===== src/rtl/alu_pkg.sv =====
// Shared definitions for the pipelined ALU.
// Holds the 3-bit operation encodings used by the datapath core and
// the pipeline wrapper, plus a small helper to classify operations.
package alu_pkg;

  typedef logic [2:0] op_t;

  localparam op_t OP_NOTA = 3'b000;
  localparam op_t OP_NOTB = 3'b001;
  localparam op_t OP_AND  = 3'b010;
  localparam op_t OP_OR   = 3'b011;
  localparam op_t OP_XOR  = 3'b100;
  localparam op_t OP_XNOR = 3'b101;
  localparam op_t OP_ADD  = 3'b110;
  localparam op_t OP_SUB  = 3'b111;

  // Only ADD and SUB produce meaningful carry/overflow.
  function automatic logic is_arith(input op_t op);
    return (op == OP_ADD) || (op == OP_SUB);
  endfunction

endpackage


===== src/rtl/alu_core.sv =====
// Combinational ALU datapath: logic ops, ADD and SUB with C/N/Z/V flags.
// Ports:
//   a, b    - operands (WIDTH bits)
//   op      - operation select (see alu_pkg)
//   result  - operation result, wraps modulo 2^WIDTH
//   c, n, z, v - carry (1 = no borrow on SUB), negative, zero, overflow
module alu_core
  import alu_pkg::*;
#(
  parameter int unsigned WIDTH = 8
) (
  input  logic [WIDTH-1:0] a,
  input  logic [WIDTH-1:0] b,
  input  logic [2:0]       op,
  output logic [WIDTH-1:0] result,
  output logic             c,
  output logic             n,
  output logic             z,
  output logic             v
);

  logic [WIDTH:0] sum;

  always_comb begin
    sum    = '0;
    result = '0;
    c      = 1'b0;
    v      = 1'b0;
    case (op)
      OP_NOTA: result = ~a;
      OP_NOTB: result = ~b;
      OP_AND:  result = a & b;
      OP_OR:   result = a | b;
      OP_XOR:  result = a ^ b;
      OP_XNOR: result = ~(a ^ b);
      OP_ADD: begin
        sum    = {1'b0, a} + {1'b0, b};
        result = sum[WIDTH-1:0];
        c      = sum[WIDTH];
        v      = (a[WIDTH-1] == b[WIDTH-1]) && (result[WIDTH-1] != a[WIDTH-1]);
      end
      OP_SUB: begin
        // Two's complement subtract; carry out of the top bit means no borrow.
        sum    = {1'b0, a} + {1'b0, ~b} + {{WIDTH{1'b0}}, 1'b1};
        result = sum[WIDTH-1:0];
        c      = sum[WIDTH];
        v      = (a[WIDTH-1] != b[WIDTH-1]) && (result[WIDTH-1] != a[WIDTH-1]);
      end
      default: result = '0;
    endcase
    n = result[WIDTH-1];
    z = (result == '0);
  end

endmodule


===== src/rtl/alu_pipe.sv =====
// Two-stage valid/ready pipelined ALU.
// Stage 1 registers the operands and op; stage 2 registers the result and
// flags computed by alu_core from stage 1. Full throughput with out_ready=1;
// holds up to two beats under backpressure.
// Ports:
//   clk, reset_n         - clock, synchronous active-low reset
//   in_valid, in_ready   - input handshake
//   a, b, op             - operands and operation select
//   out_valid, out_ready - output handshake
//   result, c, n, z, v   - registered result and flags
module alu_pipe
  import alu_pkg::*;
#(
  parameter int unsigned WIDTH = 8
) (
  input  logic             clk,
  input  logic             reset_n,
  input  logic             in_valid,
  output logic             in_ready,
  input  logic [WIDTH-1:0] a,
  input  logic [WIDTH-1:0] b,
  input  logic [2:0]       op,
  output logic             out_valid,
  input  logic             out_ready,
  output logic [WIDTH-1:0] result,
  output logic             c,
  output logic             n,
  output logic             z,
  output logic             v
);

  logic             s1_valid_q;
  logic [WIDTH-1:0] s1_a_q;
  logic [WIDTH-1:0] s1_b_q;
  logic [2:0]       s1_op_q;

  logic             s2_valid_q;
  logic [WIDTH-1:0] s2_result_q;
  logic             s2_c_q, s2_n_q, s2_z_q, s2_v_q;

  logic [WIDTH-1:0] core_result;
  logic             core_c, core_n, core_z, core_v;

  logic s2_adv;
  logic s1_adv;

  always_comb begin
    s2_adv   = !s2_valid_q || out_ready;
    s1_adv   = !s1_valid_q || s2_adv;
    in_ready = s1_adv;
  end

  alu_core #(
    .WIDTH(WIDTH)
  ) u_alu_core (
    .a      (s1_a_q),
    .b      (s1_b_q),
    .op     (s1_op_q),
    .result (core_result),
    .c      (core_c),
    .n      (core_n),
    .z      (core_z),
    .v      (core_v)
  );

  // Control and stage-2 data; stage-2 data is cleared so outputs read zero after reset.
  always_ff @(posedge clk) begin
    if (!reset_n) begin
      s1_valid_q  <= 1'b0;
      s2_valid_q  <= 1'b0;
      s2_result_q <= '0;
      s2_c_q      <= 1'b0;
      s2_n_q      <= 1'b0;
      s2_z_q      <= 1'b0;
      s2_v_q      <= 1'b0;
    end else begin
      if (s1_adv) begin
        s1_valid_q <= in_valid;
      end
      if (s2_adv) begin
        s2_valid_q <= s1_valid_q;
        if (s1_valid_q) begin
          s2_result_q <= core_result;
          s2_c_q      <= core_c;
          s2_n_q      <= core_n;
          s2_z_q      <= core_z;
          s2_v_q      <= core_v;
        end
      end
    end
  end

  // Stage-1 operands need no reset: they are only consumed when s1_valid_q is set.
  always_ff @(posedge clk) begin
    if (s1_adv && in_valid) begin
      s1_a_q  <= a;
      s1_b_q  <= b;
      s1_op_q <= op;
    end
  end

  always_comb begin
    out_valid = s2_valid_q;
    result    = s2_result_q;
    c         = s2_c_q;
    n         = s2_n_q;
    z         = s2_z_q;
    v         = s2_v_q;
  end

endmodule


===== config.mk =====
export PLATFORM = asap7
export DESIGN_NAME = alu_pipe
export DESIGN_NICKNAME = d
export VERILOG_FILES = /design/src/rtl/alu_pkg.sv /design/src/rtl/alu_core.sv /design/src/rtl/alu_pipe.sv
export SDC_FILE = /design/constraint.sdc
export NUM_CORES = 1
export LEC_CHECK = 0
export ABC_AREA = 1
export BUFFER_PORTS_ARGS = -buffer_cell BUFx2_ASAP7_75t_R
export CORE_ASPECT_RATIO = 0.6
export CORE_MARGIN = 2.5
export CORE_UTILIZATION = 44
export CORNER = BC
export CTS_CLUSTER_SIZE = 40
export DETAILED_ROUTE_END_ITERATION = 10
export PLACE_DENSITY = 0.68
export SYNTH_ARGS = -nofsm -noshare
export SYNTH_HDL_FRONTEND = slang
export SYNTH_SLANG_ARGS = --single-unit
export TNS_END_PERCENT = 100

===== constraint.sdc =====
# times in ps, capacitances in fF
create_clock -name clk -period 640 [get_ports clk]
set_input_delay 32 -clock clk [delete_from_list [all_inputs] [get_ports clk]]
set_output_delay 32 -clock clk [all_outputs]
set_load 2 [all_outputs]

### After elaboration in Yosys (flattened, before gate mapping)

Cells that the tools add are included.

| storage, ports and cells | value |
|---|---|
| bits in registers | 33 |
| logic and storage cells | 43 |

| cells by class | value |
|---|---|
| add/subtract/negate cells | 3 |
| equal/unequal tests | 11 |
| mux-type cells | 3 |
| bitwise logic cells | 6 |
| reduce and logical (&&, ||, !) cells | 10 |

Operators with widths:

| operator | count |
|---|---|
| case mux 8 bit (8 select lines) | 1 |
| NOT 8 bit | 3 |
| adder 8 x 8 -> 9 bit | 2 |
| == test 3 bit, second input constant | 4 |
| adder 9 x 1 -> 9 bit, second input constant | 1 |
| AND 8 bit | 1 |
| logical NOT 8 bit | 1 |
| OR 8 bit | 1 |
| XOR 8 bit | 1 |
| == test 3 x 2 -> 1 bit, second input constant | 2 |
| case mux 1 bit (2 select lines) | 2 |
| == test 3 x 1 -> 1 bit, second input constant | 1 |
| logical AND 1 bit | 3 |
| logical NOT 3 bit | 1 |
| inequality test 1 bit | 3 |
| logical NOT 1 bit | 2 |
| logical OR 1 bit | 2 |
| AND reduction 2 bit | 1 |
| == test 1 bit | 1 |

### Longest topological paths before layout

Gate-level depths: netlist of the first run.

| depth | value |
|---|---|
| depth in word-level cells | 6 |
| mapped depth | 14 |

### Hierarchy

A second synthesis of the first run with hierarchy kept.

| second synthesis, totals | value |
|---|---|
| cell total of the unflattened synthesis | 443 |
| area, all modules | 50.943 µm² |

Modules (own cells, without submodules):

| module | times used | cells each | area each (µm²) |
|---|---|---|---|
| alu_core | 1 | 266 | 27.702 |
| alu_pipe | 1 | 177 | 23.241 |

### Worst setup path after synthesis of the first run

No wires, ideal clock.

| timing path | value |
|---|---|
| path type | register to register |
| start point | reg s1_b_q[0] |
| end point | reg s2_z_q (netlist: z) |
| library setup time | 10.6 ps |
| arrival | 227.9 ps |
| data required time | 629.4 ps |
| path slack | 401.5 ps |
| stages on the path, launching flop included | 15 |
| path buffers | 1 |
| period minus slack after synthesis | 238.5 ps |
| cells stage by stage | DFFHQNx1 -> BUFx3 -> INVx2 -> NAND2x1 -> INVx2 -> FAx1 -> INVx1 -> NOR3x1 -> INVx2 -> AOI21x1 -> OAI21x1 -> NAND2x1 -> NOR2x1 -> NAND3x1 -> AOI21x1 |

| on the way | value |
|---|---|
| word-level cells in the longest chain between the ends | 5 |
| elaborated cells on any way between the ends | 10 |
| those cells by class | add/sub (3); mux (1); bitwise (5); reduce/logical (1) |

RTL lines:

| what | line | RTL |
|---|---|---|
| start, declared | alu_pipe.sv:34 | `logic [WIDTH-1:0] s1_b_q;` |
| start signal, assigned | alu_pipe.sv:97 | `s1_b_q <= b;` |
| NOT 8 bit | alu_core.sv:31, alu_core.sv:44 |  |
| adder 8 x 8 -> 9 bit | alu_core.sv:44 | `sum = {1'b0, a} + {1'b0, ~b} + {{WIDTH{1'b0}}, 1'b1};` |
| adder 9 x 1 -> 9 bit | alu_core.sv:44 |  |
| case mux 8 bit (8 select lines) * | alu_core.sv:29 | `case (op)` |
| logical NOT 8 bit * | alu_core.sv:52 | `z = (result == '0);` |
| end signal, assigned | alu_pipe.sv:86 | `s2_z_q <= core_z;` |
| end, declared | alu_pipe.sv:39 | `logic s2_c_q, s2_n_q, s2_z_q, s2_v_q;` |

Mark *: on every way between the ends. The rest lies on a longest branch, timed or not.
A chain may end at the register's enable or synchronous reset.

### Worst setup path in the final report of the first run

| timing path | value |
|---|---|
| start point | reg s1_a_q[1] |
| end point | reg s2_z_q (netlist: z) |

| on the way | value |
|---|---|
| word-level cells in the longest chain between the ends | 4 |
| elaborated cells on any way between the ends | 10 |
| those cells by class | add/sub (3); mux (1); bitwise (5); reduce/logical (1) |

RTL lines:

| what | line | RTL |
|---|---|---|
| start, declared | alu_pipe.sv:33 | `logic [WIDTH-1:0] s1_a_q;` |
| start signal, assigned | alu_pipe.sv:96 | `s1_a_q <= a;` |
| adder 8 x 8 -> 9 bit or XOR 8 bit (tied branches) | alu_core.sv:44, alu_core.sv:34, alu_core.sv:35 |  |
| adder 9 x 1 -> 9 bit or NOT 8 bit (tied branches) | alu_core.sv:44, alu_core.sv:35 |  |
| case mux 8 bit (8 select lines) * | alu_core.sv:29 |  |
| logical NOT 8 bit * | alu_core.sv:52 |  |

Marks and branches as above.

==> metrics.md, run 1 <==
| Metric | Value |
|---|---|
| WL/cell | `2.031 um` |
| Post-Syn Nets | `400` |
| Maxcap violations | `0` |
| Crit. End Element | `flip-flop` |
| DRT antenna net count | `0` |
| Cell Area, Placed | `44.24 um2` |
| Multi-input gate area | `~28 um2` |
| DR vias/cell | `about 7.0` |
| TritonRoute pass-1 iters | `4` |
| Final Cell Area | `45.01 um2` |
| Crit-path cells | `INVx1 > FAx1 > INVx1 > AOI21x1 > OAI21x1 > AOI21x1 > XOR2x2 > AOI21x1 > NAND2x1 > NOR2x1 > NAND3x1 > AOI21x1` |
| Power density over the cells | `6204 mW/mm2` |
| Starting DRC count in detailed routing | `58` |
| Top FF cell, synth | `DFFHQNx1` |
| Total gr overflow | `0` |
| Cts bufs inserted | `5` |
| Grt peak-use layer | `M2` |
| VDD IR max | `1.405 mV` |
| H-tree levels | `2` |
| CP Launch Point | `s1_a_q[1]` |
| Arr. time, crit path | `301 ps` |
| Area grow syn2layout | `5.394%` |
| Setup violators final | `0` |
| FF+latch count, synth | `32` |
| Power Total | `0.2792 mW` |
| Kind of critical path | `reg -> reg` |
| Drt total wl | `910 um` |
| Register area share after synthesis | `21.85%` |
| Yosys warns | `1` |
| Total GRT Usage | `4.822%` |
| ANT cells | `0` |
| CP most frequent cell | `AOI21x1` |
| Gate count after technology mapping | `375` |
| Root Buffer | `BUFx4` |
| Grt M3 use | `6.865%` |
| Setup bufs post-CTS | `0` |
| Slew headroom | `57.20%` |
| Place WS | `374.0 ps` |
| RSZ-0062 raised after global routing | `no` |
| CTS Buffer Depth | `2` |
| Final nets | `418` |
| Period utilization | `40.76%` |
| Async S/R FF share, synth | `0%` |
| M4 wire length | `125 um` |
| Clock Latency Late Sink | `42 ps` |
| Starting density of the core | `between 40% and 50%` |
| Commonest non-fill, non-tap cells in the layout | `49 x INVx1, 49 x NAND2x1, 38 x BUFx2` |
| Netlist Area Pre-Place | `~43 um2` |
| DP Wirelength | `743.8 um` |
| HP Start | `a[3]` |
| Core outline area | `approximately 92 um2` |
| Via count | `3119` |
| CP Max Fanout | `9` |
| Placer Congestion | `just under 0.6` |
| Hold-fix buffers, CTS | `0` |
| Die H | `12.63 um` |
| Die Area | `about 220 um2` |
| PnR worst setup slack | `approximately 380 ps` |
| Slew Viols, Final | `0` |
| Die Wd | `17.72 um` |
| CTS sink cnt | `32` |
| M2 wire length | `430 um` |
| RR Startpoint | `s1_a_q[1]` |
| First-pass GRT wire length | `1391 um` |
| Fin crit period | `260.9 ps` |
| HP Class | `in -> reg` |
| Final Util | `48.86%` |
| Vias in the first global route | `2689` |
| M2 GRT Util | `13.31%` |
| Rows | `27` |
| Leak | `27.30 nW` |
| CTS tree | `built` |
| Reg area | `just over 9 um2` |
| CP required | `681 ps` |
| CP peak stage delay | `just under 70 ps` |
| Crit-path leading delay family | `flip-flops` |
| Fillers | `477` |
| Post-synthesis average cell area | `roughly 0.11 um2` |
| Startpoint Class | `flip-flop` |
| Largest net degree at the start of global routing | `24` |
| Ports | `37` |
| Routed wl M3 | `about 330 um` |
| Netlist cell types | `33` |
| Status | `finished, final reports clean` |
| Placed insts | `440` |
| Fmax | `3.833 GHz` |
| GR Util M4 | `2.410%` |
| Final cell count without fillers | `roughly 450` |
| TNS Setup | `0 ps` |
| Hold slack | `3.574 ps` |
| Layout cell share with drive strength beyond 1 | `26.65%` |
| Worst path bufs/invs | `2` |
| # DRC | `0` |
| Slowest cell on crit path | `DFFHQNx1` |
| Cts repair resizes | `0` |
| Port-buffer cells | `36` |
| Clock skew | `2.333 ps` |
| Worst slew pin tran | `136.9 ps` |
| Reg clk slew, reported paths | `approximately 16 ps` |
| Final Hold Vio Count | `0` |
-- worst paths after layout --
check | depth (start not counted) | slack [ps] | end
hold reg to reg | 1 | 42 | result[2]
hold / removal | 2 | 4 | s1_a_q[3]
setup reg to reg | 12 | 379 | z
setup / recovery | 12 | 379 | z
-- cell families after synthesis --
| logic type | Yosys count | synth area share, % |
|---|---|---|
| and+or+nand+nor | 131 | 30.52 |
| AOI/OAI and AO/OA | 113 | 29.29 |
| buffers and inverters | 85 | 13.01 |
| DFF | 32 | 21.85 |
| xor gates and xnor gates | 10 | 3.756 |
| adders and majority gates | 4 | 1.571 |
-- state kept, by name (all words and copies together) (netlist names) --
register	cells
z	1
s1_valid_q	1
result	8
v	1
s1_a_q	8
out_valid	1
c	1
s1_b_q	8
s1_op_q	3
-- power breakdown --
group | internal [mW] | switching (mW) | leakage, nW | total [mW]
sequential | 0.0832 | 0.0126 | 5.01 | 0.0958
clock | 0.0264 | 0.0269 | 0.554 | 0.0533
combinational | 0.0509 | 0.0792 | 21.7 | 0.130
-- Yosys cell counts, types with 2 or more instances --
master    number  share of area, %
AND2x2         5               1.0
AND3x1        21               4.3
AND4x1         2              0.48
AO21x1        21               4.3
AO22x1         2              0.61
AOI21x1       24               6.6
AOI22x1        5               1.7
BUFx2          9               1.5
BUFx3          9               1.8
BUFx6f         5               1.7
DFFHQNx1      32                22
FAx1           2              0.96
INVx1         49               5.0
INVx2          6              0.82
INVx3          3              0.51
INVx4          2              0.41
MAJx2          2              0.61
NAND2x1       49                10
NAND3x1       10               3.8
NOR2x1        31               6.4
NOR2x2         4               1.4
NOR3x1         7               2.6
OA21x2        28               6.7
OAI21x1       30               8.2
XNOR2x2        5               1.9
XOR2x2         5               1.9
-- final cells by class --
type / instances / share of cell area (%)
Multi-Input combinational cell: 258 / 61.81
Sequential cell: 32 / 20.73
Timing Repair Buffer: 36 / 5.831
Clock buffer: 8 / 1.717
Inverter: 60 / 6.414
Tap cell: 54 / 3.499
-- worst reg2reg max path: cells and delay by family (launching register included) --
kind	cells	stage delay, ps
flops	1	69
xor+xnor	1	25
fa+ha+maj	1	27
simple gates	3	41
compound gates	5	55
buf+inv	2	42
-- layer usage --
| metal | vias up | part of all wire (%) |
|---|---|---|
| M7 | - | 0 |
| M6 | 0 | 0.33 |
| M5 | 2 | 2.5 |
| M4 | 20 | 14 |
| M3 | 187 | 36 |
| M2 | 1669 | 47 |
| M1 | 1241 | - |
Power figures use the tool's default switching activity.
==> run 2, diff against run 1 <==
Clock period 640 ps to 270 ps, I/O delays scaled along.
==> metrics.md, run 2 (synthesis results as in run 1) <==
| Metric | Value |
|---|---|
| Worst slew pin tran | `130.2 ps (-6.788 ps)` |
| Place WS | `18.40 ps (-355.6 ps)` |
| Fin crit period | `245.5 ps (-15.43 ps)` |
| Levels on crit path | `12 (unchanged)` |
| Total gr overflow | `0 (unchanged)` |
| Ports | `37 (unchanged)` |
| Hold-critical path depth | `4 (+2)` |
| Slowest cell on crit path | `DFFHQNx1` |
| Crit-path cells | `NOR2x2 > FAx1 > INVx1 > AOI21x1 > OAI21x1 > AOI21x1 > XOR2x2 > AOI21x1 > NAND2x1 > NOR2x1 > NAND3x1 > AOI21x1` |
| Drt total wl | `921 um (+1.2%)` |
| Register-to-Register Path Depth | `12 (unchanged)` |
| Power density over the cells | `14120 mW/mm2 (+130%)` |
| Largest net degree at the start of global routing | `22 (-8.3%)` |
| Worst path bufs/invs | `1 (-1)` |
| Hold slack | `4.855 ps (+1.281 ps)` |
| Die Wd | `17.72 um (unchanged)` |
| Core outline area | `92.12 um2 (unchanged)` |
| TNS Setup | `0 ps (unchanged)` |
| Final nets | `453 (+8.4%)` |
| Layout cell share with drive strength beyond 1 | `32.63% (+6.0 points)` |
| Cts bufs inserted | `5 (unchanged)` |
| Rows | `27 (unchanged)` |
| Fmax | `4.074 GHz (+6.3%)` |
| RSZ-0062 raised after global routing | `no` |
| Crit. End Element | `flip-flop` |
| Leak | `29.25 nW (+7.1%)` |
| # DRC | `0 (unchanged)` |
| Final Util | `51.77% (+2.9 points)` |
| Area grow syn2layout | `11.68%` |
| Die Area | `223.8 um2 (unchanged)` |
| Most common cell after layout, fill and taps aside | `BUFx2` |
| CTS sink cnt | `32 (unchanged)` |
| Die H | `12.63 um (unchanged)` |
| Total GRT Usage | `4.958% (+0.14 points)` |
| Fillers | `497 (+4.2%)` |
| ANT cells | `0 (unchanged)` |
| Setup bufs post-CTS | `0 (unchanged)` |
| Final Cell Area | `47.69 um2 (+6.0%)` |
| Kind of critical path | `reg -> reg` |
| HP Class | `in -> reg` |
| PnR worst setup slack | `24.55 ps (-354.6 ps)` |
| CP peak stage delay | `57 ps (-12 ps)` |
| Startpoint Class | `flip-flop` |
| Clock skew | `2.183 ps (-0.1499 ps)` |
| Setup violators final | `0 (unchanged)` |
| Root Buffer | `BUFx4` |
| Maxcap violations | `0 (unchanged)` |
| VDD IR max | `2.836 mV (+100%)` |
| H-tree levels | `2 (unchanged)` |
| CP Max Fanout | `5 (-4)` |
| CTS tree | `built` |
| CTS Buffer Depth | `2 (unchanged)` |
| Starting DRC count in detailed routing | `54 (-6.9%)` |
| CP most frequent cell | `AOI21x1` |
| Clock Latency Late Sink | `41 ps (about the same)` |
| Via count | `3149 (+0.96%)` |
| Reg clk slew, reported paths | `16 ps (about the same)` |
| DP Wirelength | `750.8 um (+0.94%)` |
| TritonRoute pass-1 iters | `5 (+1)` |
| Slew Viols, Final | `0 (unchanged)` |
| First-pass GRT wire length | `1440 um (+3.5%)` |
| Reg area | `9.331 um2 (unchanged)` |
| Placer Congestion | `0.5943 (+0.20%)` |
| Port-buffer cells | `36 (unchanged)` |
| Final Hold Vio Count | `0 (unchanged)` |
| Starting density of the core | `46.36% (unchanged)` |
| Slew headroom | `59.32% (+2.1 points)` |
| Cell Area, Placed | `45.02 um2 (+1.8%)` |
| Period utilization | `90.91% (+50 points)` |
| CP required | `310 ps (-370 ps)` |
| WL/cell | `1.907 um (-6.1%)` |
| Status | `finished, final reports clean` |
| Vias in the first global route | `2828 (+5.2%)` |
| DR vias/cell | `6.520 (-6.4%)` |
| DRT antenna net count | `0 (unchanged)` |
| Crit-path leading delay family | `simple AND/OR/NAND/NOR gates` |
| Arr. time, crit path | `286 ps (-16 ps)` |
| Multi-input gate area | `27.82 um2 (unchanged)` |
| Commonest non-fill, non-tap cells in the layout | `64 x BUFx2, 49 x INVx1, 49 x NAND2x1` |
[run 2: through the flow]
stage                     instances  power [mW]
after floorplan                 375      0.5177
after global placement          449      0.5421
after detailed placement        449      0.5458
after CTS                       483      0.6763
after global routing            483      0.6983
final                           483      0.6735
[run 2: worst paths after layout]
| check | start | endpoint | slack (ps) |
|---|---|---|---|
| setup / recovery | s1_a_q[0] | z | 25 |
| hold / removal | b[3] | s1_b_q[3] | 5 |
| setup reg to reg | s1_a_q[0] | z | 25 |
| hold reg to reg | result[2] | result[2] | 42 |
[run 2: cell type report]
class,instances,area share (%)
Tap cell,54,3.302
Sequential cell,32,19.57
Inverter,60,6.053
Timing Repair Buffer,71,11.13
Multi-Input combinational cell,258,58.33
Clock buffer,8,1.620
[run 2: metal layers]
layer,track usage [%],routed length (um)
M7,0,0
M2,13.44,465
M3,7.318,334
M5,1.239,23
M4,2.306,98
M6,0,0
[run 2: what timing repair did]
item,4_1_cts,5_1_grt
hold endpoints to repair,21,0
hold buffers,26,0
gates resized for setup,0,0
[run 2: worst register-to-register path: stages, from the launching register on]
cell      delay (ps)
DFFHQNx1          57
NOR2x2            21
FAx1              26
INVx1             17
AOI21x1           14
OAI21x1           14
AOI21x1           13
XOR2x2            26
AOI21x1            8
NAND2x1           15
NOR2x1            13
NAND3x1           13
AOI21x1            8
[run 2: power by group]
group / switching (mW) / total [mW] / internal, mW
sequential: 0.0249 / 0.222 / 0.197
combinational: 0.195 / 0.326 / 0.131
clock: 0.0627 / 0.125 / 0.0626
total: 0.282 / 0.673 / 0.391
==> run 3, diff against run 2 <==
Settings changed: CORE_UTILIZATION 44 to 40, PLACE_DENSITY 0.68 to 0.63.
==> metrics.md, run 3 (synthesis results as in run 1) <==
| Metric | Value |
|---|---|
| Power Total | `0.6763 mW (+0.41%)` |
| Fmax | `4.083 GHz (+0.21%)` |
| RR Startpoint | `s1_b_q[0]` |
| Multi-input gate area | `27.82 um2 (unchanged)` |
| CP required | `310 ps (about the same)` |
| Clock Latency Late Sink | `42 ps (about the same)` |
| Crit-path leading delay family | `flip-flops` |
| CP peak stage delay | `59 ps (+2 ps)` |
| Layout cell share with drive strength beyond 1 | `32.79% (+0.16 points)` |
| Starting DRC count in detailed routing | `37 (-31%)` |
| Setup bufs post-CTS | `0 (unchanged)` |
| H-tree levels | `2 (unchanged)` |
| Fin crit period | `244.9 ps (-0.5103 ps)` |
| Placer Congestion | `0.5767 (-3.0%)` |
| CP Launch Point | `s1_b_q[0]` |
| Via count | `3221 (+2.3%)` |
| Worst slew pin tran | `138.7 ps (+8.550 ps)` |
| DR vias/cell | `6.628 (+1.7%)` |
| HP Start | `op[2]` |
| CTS sink cnt | `32 (unchanged)` |
| CP most frequent cell | `AOI21x1` |
| HP Class | `in -> reg` |
| Rows | `28 (+3.7%)` |
| Final nets | `454 (+0.22%)` |
| Clock skew | `2.340 ps (+0.1565 ps)` |
| Startpoint Class | `flip-flop` |
| Cts bufs inserted | `5 (unchanged)` |
| Power density over the cells | `14140 mW/mm2 (+0.10%)` |
| Crit-path cells | `NOR2x2 > FAx1 > INVx1 > AOI21x1 > OAI21x1 > AOI21x1 > XOR2x2 > AOI21x1 > NAND2x1 > NOR2x1 > NAND3x1 > AOI21x1` |
| Final cell count without fillers | `486 (+0.62%)` |
| Leak | `29.34 nW (+0.32%)` |
| Placed insts | `452 (+0.67%)` |
| Worst path bufs/invs | `1 (unchanged)` |
| Die H | `13.00 um (+2.9%)` |
| Period utilization | `90.72% (-0.19 points)` |
| TNS Setup | `0 ps (unchanged)` |
| Maxcap violations | `0 (unchanged)` |
| CTS Buffer Depth | `2 (unchanged)` |
| Drt total wl | `926 um (+0.54%)` |
| VDD IR max | `3.158 mV (+11%)` |
| Crit. End Element | `flip-flop` |
| Final Hold Vio Count | `0 (unchanged)` |
| Fillers | `534 (+7.4%)` |
| Most common cell after layout, fill and taps aside | `BUFx2` |
| Vias in the first global route | `2774 (-1.9%)` |
| Die Area | `238.5 um2 (+6.6%)` |
| Slowest cell on crit path | `DFFHQNx1` |
| CP Max Fanout | `5 (unchanged)` |
| Reg clk slew, reported paths | `16 ps (about the same)` |
| DP Wirelength | `755.1 um (+0.57%)` |
| Starting density of the core | `42.52% (-3.8 points)` |
| Status | `finished, final reports clean` |
| CTS tree | `built` |
| WL/cell | `1.905 um (about the same)` |
| # DRC | `0 (unchanged)` |
| Largest net degree at the start of global routing | `24 (+9.1%)` |
| ANT cells | `0 (unchanged)` |
| Total GRT Usage | `4.735% (-0.22 points)` |
| DRT antenna net count | `0 (unchanged)` |
| Die Wd | `18.34 um (+3.5%)` |
| Total gr overflow | `0 (unchanged)` |
| RSZ-0062 raised after global routing | `no` |
| First-pass GRT wire length | `1460 um (+1.4%)` |
| Port-buffer cells | `36 (unchanged)` |
| TritonRoute pass-1 iters | `4 (-1)` |
| Area grow syn2layout | `12.02%` |
| Commonest non-fill, non-tap cells in the layout | `64 x BUFx2, 49 x INVx1, 49 x NAND2x1` |
| Kind of critical path | `reg -> reg` |
| Core outline area | `100.4 um2 (+9.0%)` |
| PnR worst setup slack | `25.06 ps (+0.5103 ps)` |
| Setup violators final | `0 (unchanged)` |
| Arr. time, crit path | `285 ps (about the same)` |
| Root Buffer | `BUFx4` |
| Slew Viols, Final | `0 (unchanged)` |
| Reg area | `9.331 um2 (unchanged)` |
| Slew headroom | `56.65% (-2.7 points)` |
| Place WS | `20.69 ps (+2.283 ps)` |
| Ports | `37 (unchanged)` |
run 3: cell types whose count changed in the layout (fill, tap and decap cells not counted):
cell   delta
BUFx3     +1
run 3: metrics by stage:
| step | cell area [um2] | hold WS (ps) | utilization, % |
|---|---|---|---|
| after floorplan | 42.70 | 17.51 | - |
| after global placement | 45.17 | 30.61 | 44.98 |
| after detailed placement | 45.17 | 30.74 | 44.98 |
| after CTS | 47.84 | 4.581 | 47.63 |
| after global routing | 47.84 | 4.642 | 47.63 |
| final | 47.84 | 4.864 | 47.63 |
run 3: worst paths after layout:
kind / endpoint / slack (ps) / depth (start not counted)
worst min register to register: result[2] / 42 / 1
worst min-delay path: s1_op_q[2] / 5 / 4
worst max register to register: z / 25 / 12
worst max-delay path: z / 25 / 12
run 3: power breakdown:
part,total (mW),internal (mW),switching (mW)
Combinational,0.329,0.132,0.197
Sequential,0.220,0.197,0.0233
Clock,0.127,0.0626,0.0646
Total,0.676,0.392,0.285
run 3: worst reg2reg max path, stage by stage, from the launching register on:
cell	delay, ps
DFFHQNx1	59
NOR2x2	20
FAx1	26
INVx1	17
AOI21x1	14
OAI21x1	14
AOI21x1	13
XOR2x2	26
AOI21x1	8
NAND2x1	13
NOR2x1	14
NAND3x1	14
AOI21x1	8
run 3: cell type report:
cell class | instances | area share (%)
well taps | 56 | 3.414
repair buffers | 72 | 11.28
clock buffers | 8 | 1.615
multi-input cells | 258 | 58.15
flip-flops and latches | 32 | 19.51
inverters | 60 | 6.035
run 3: timing repair:
action / 4_1_cts / 5_1_grt
endpoints found under the hold margin: 21 / 0
hold buffers: 26 / 0
setup endpoints to repair: 0 / 0
gates resized for setup: 0 / 0
run 3: layer usage:
layer	track usage, %	routed length, um
M7	0	0
M5	0.6228	11
M6	0	0
M4	2.569	109
M3	6.920	338
M2	12.98	466
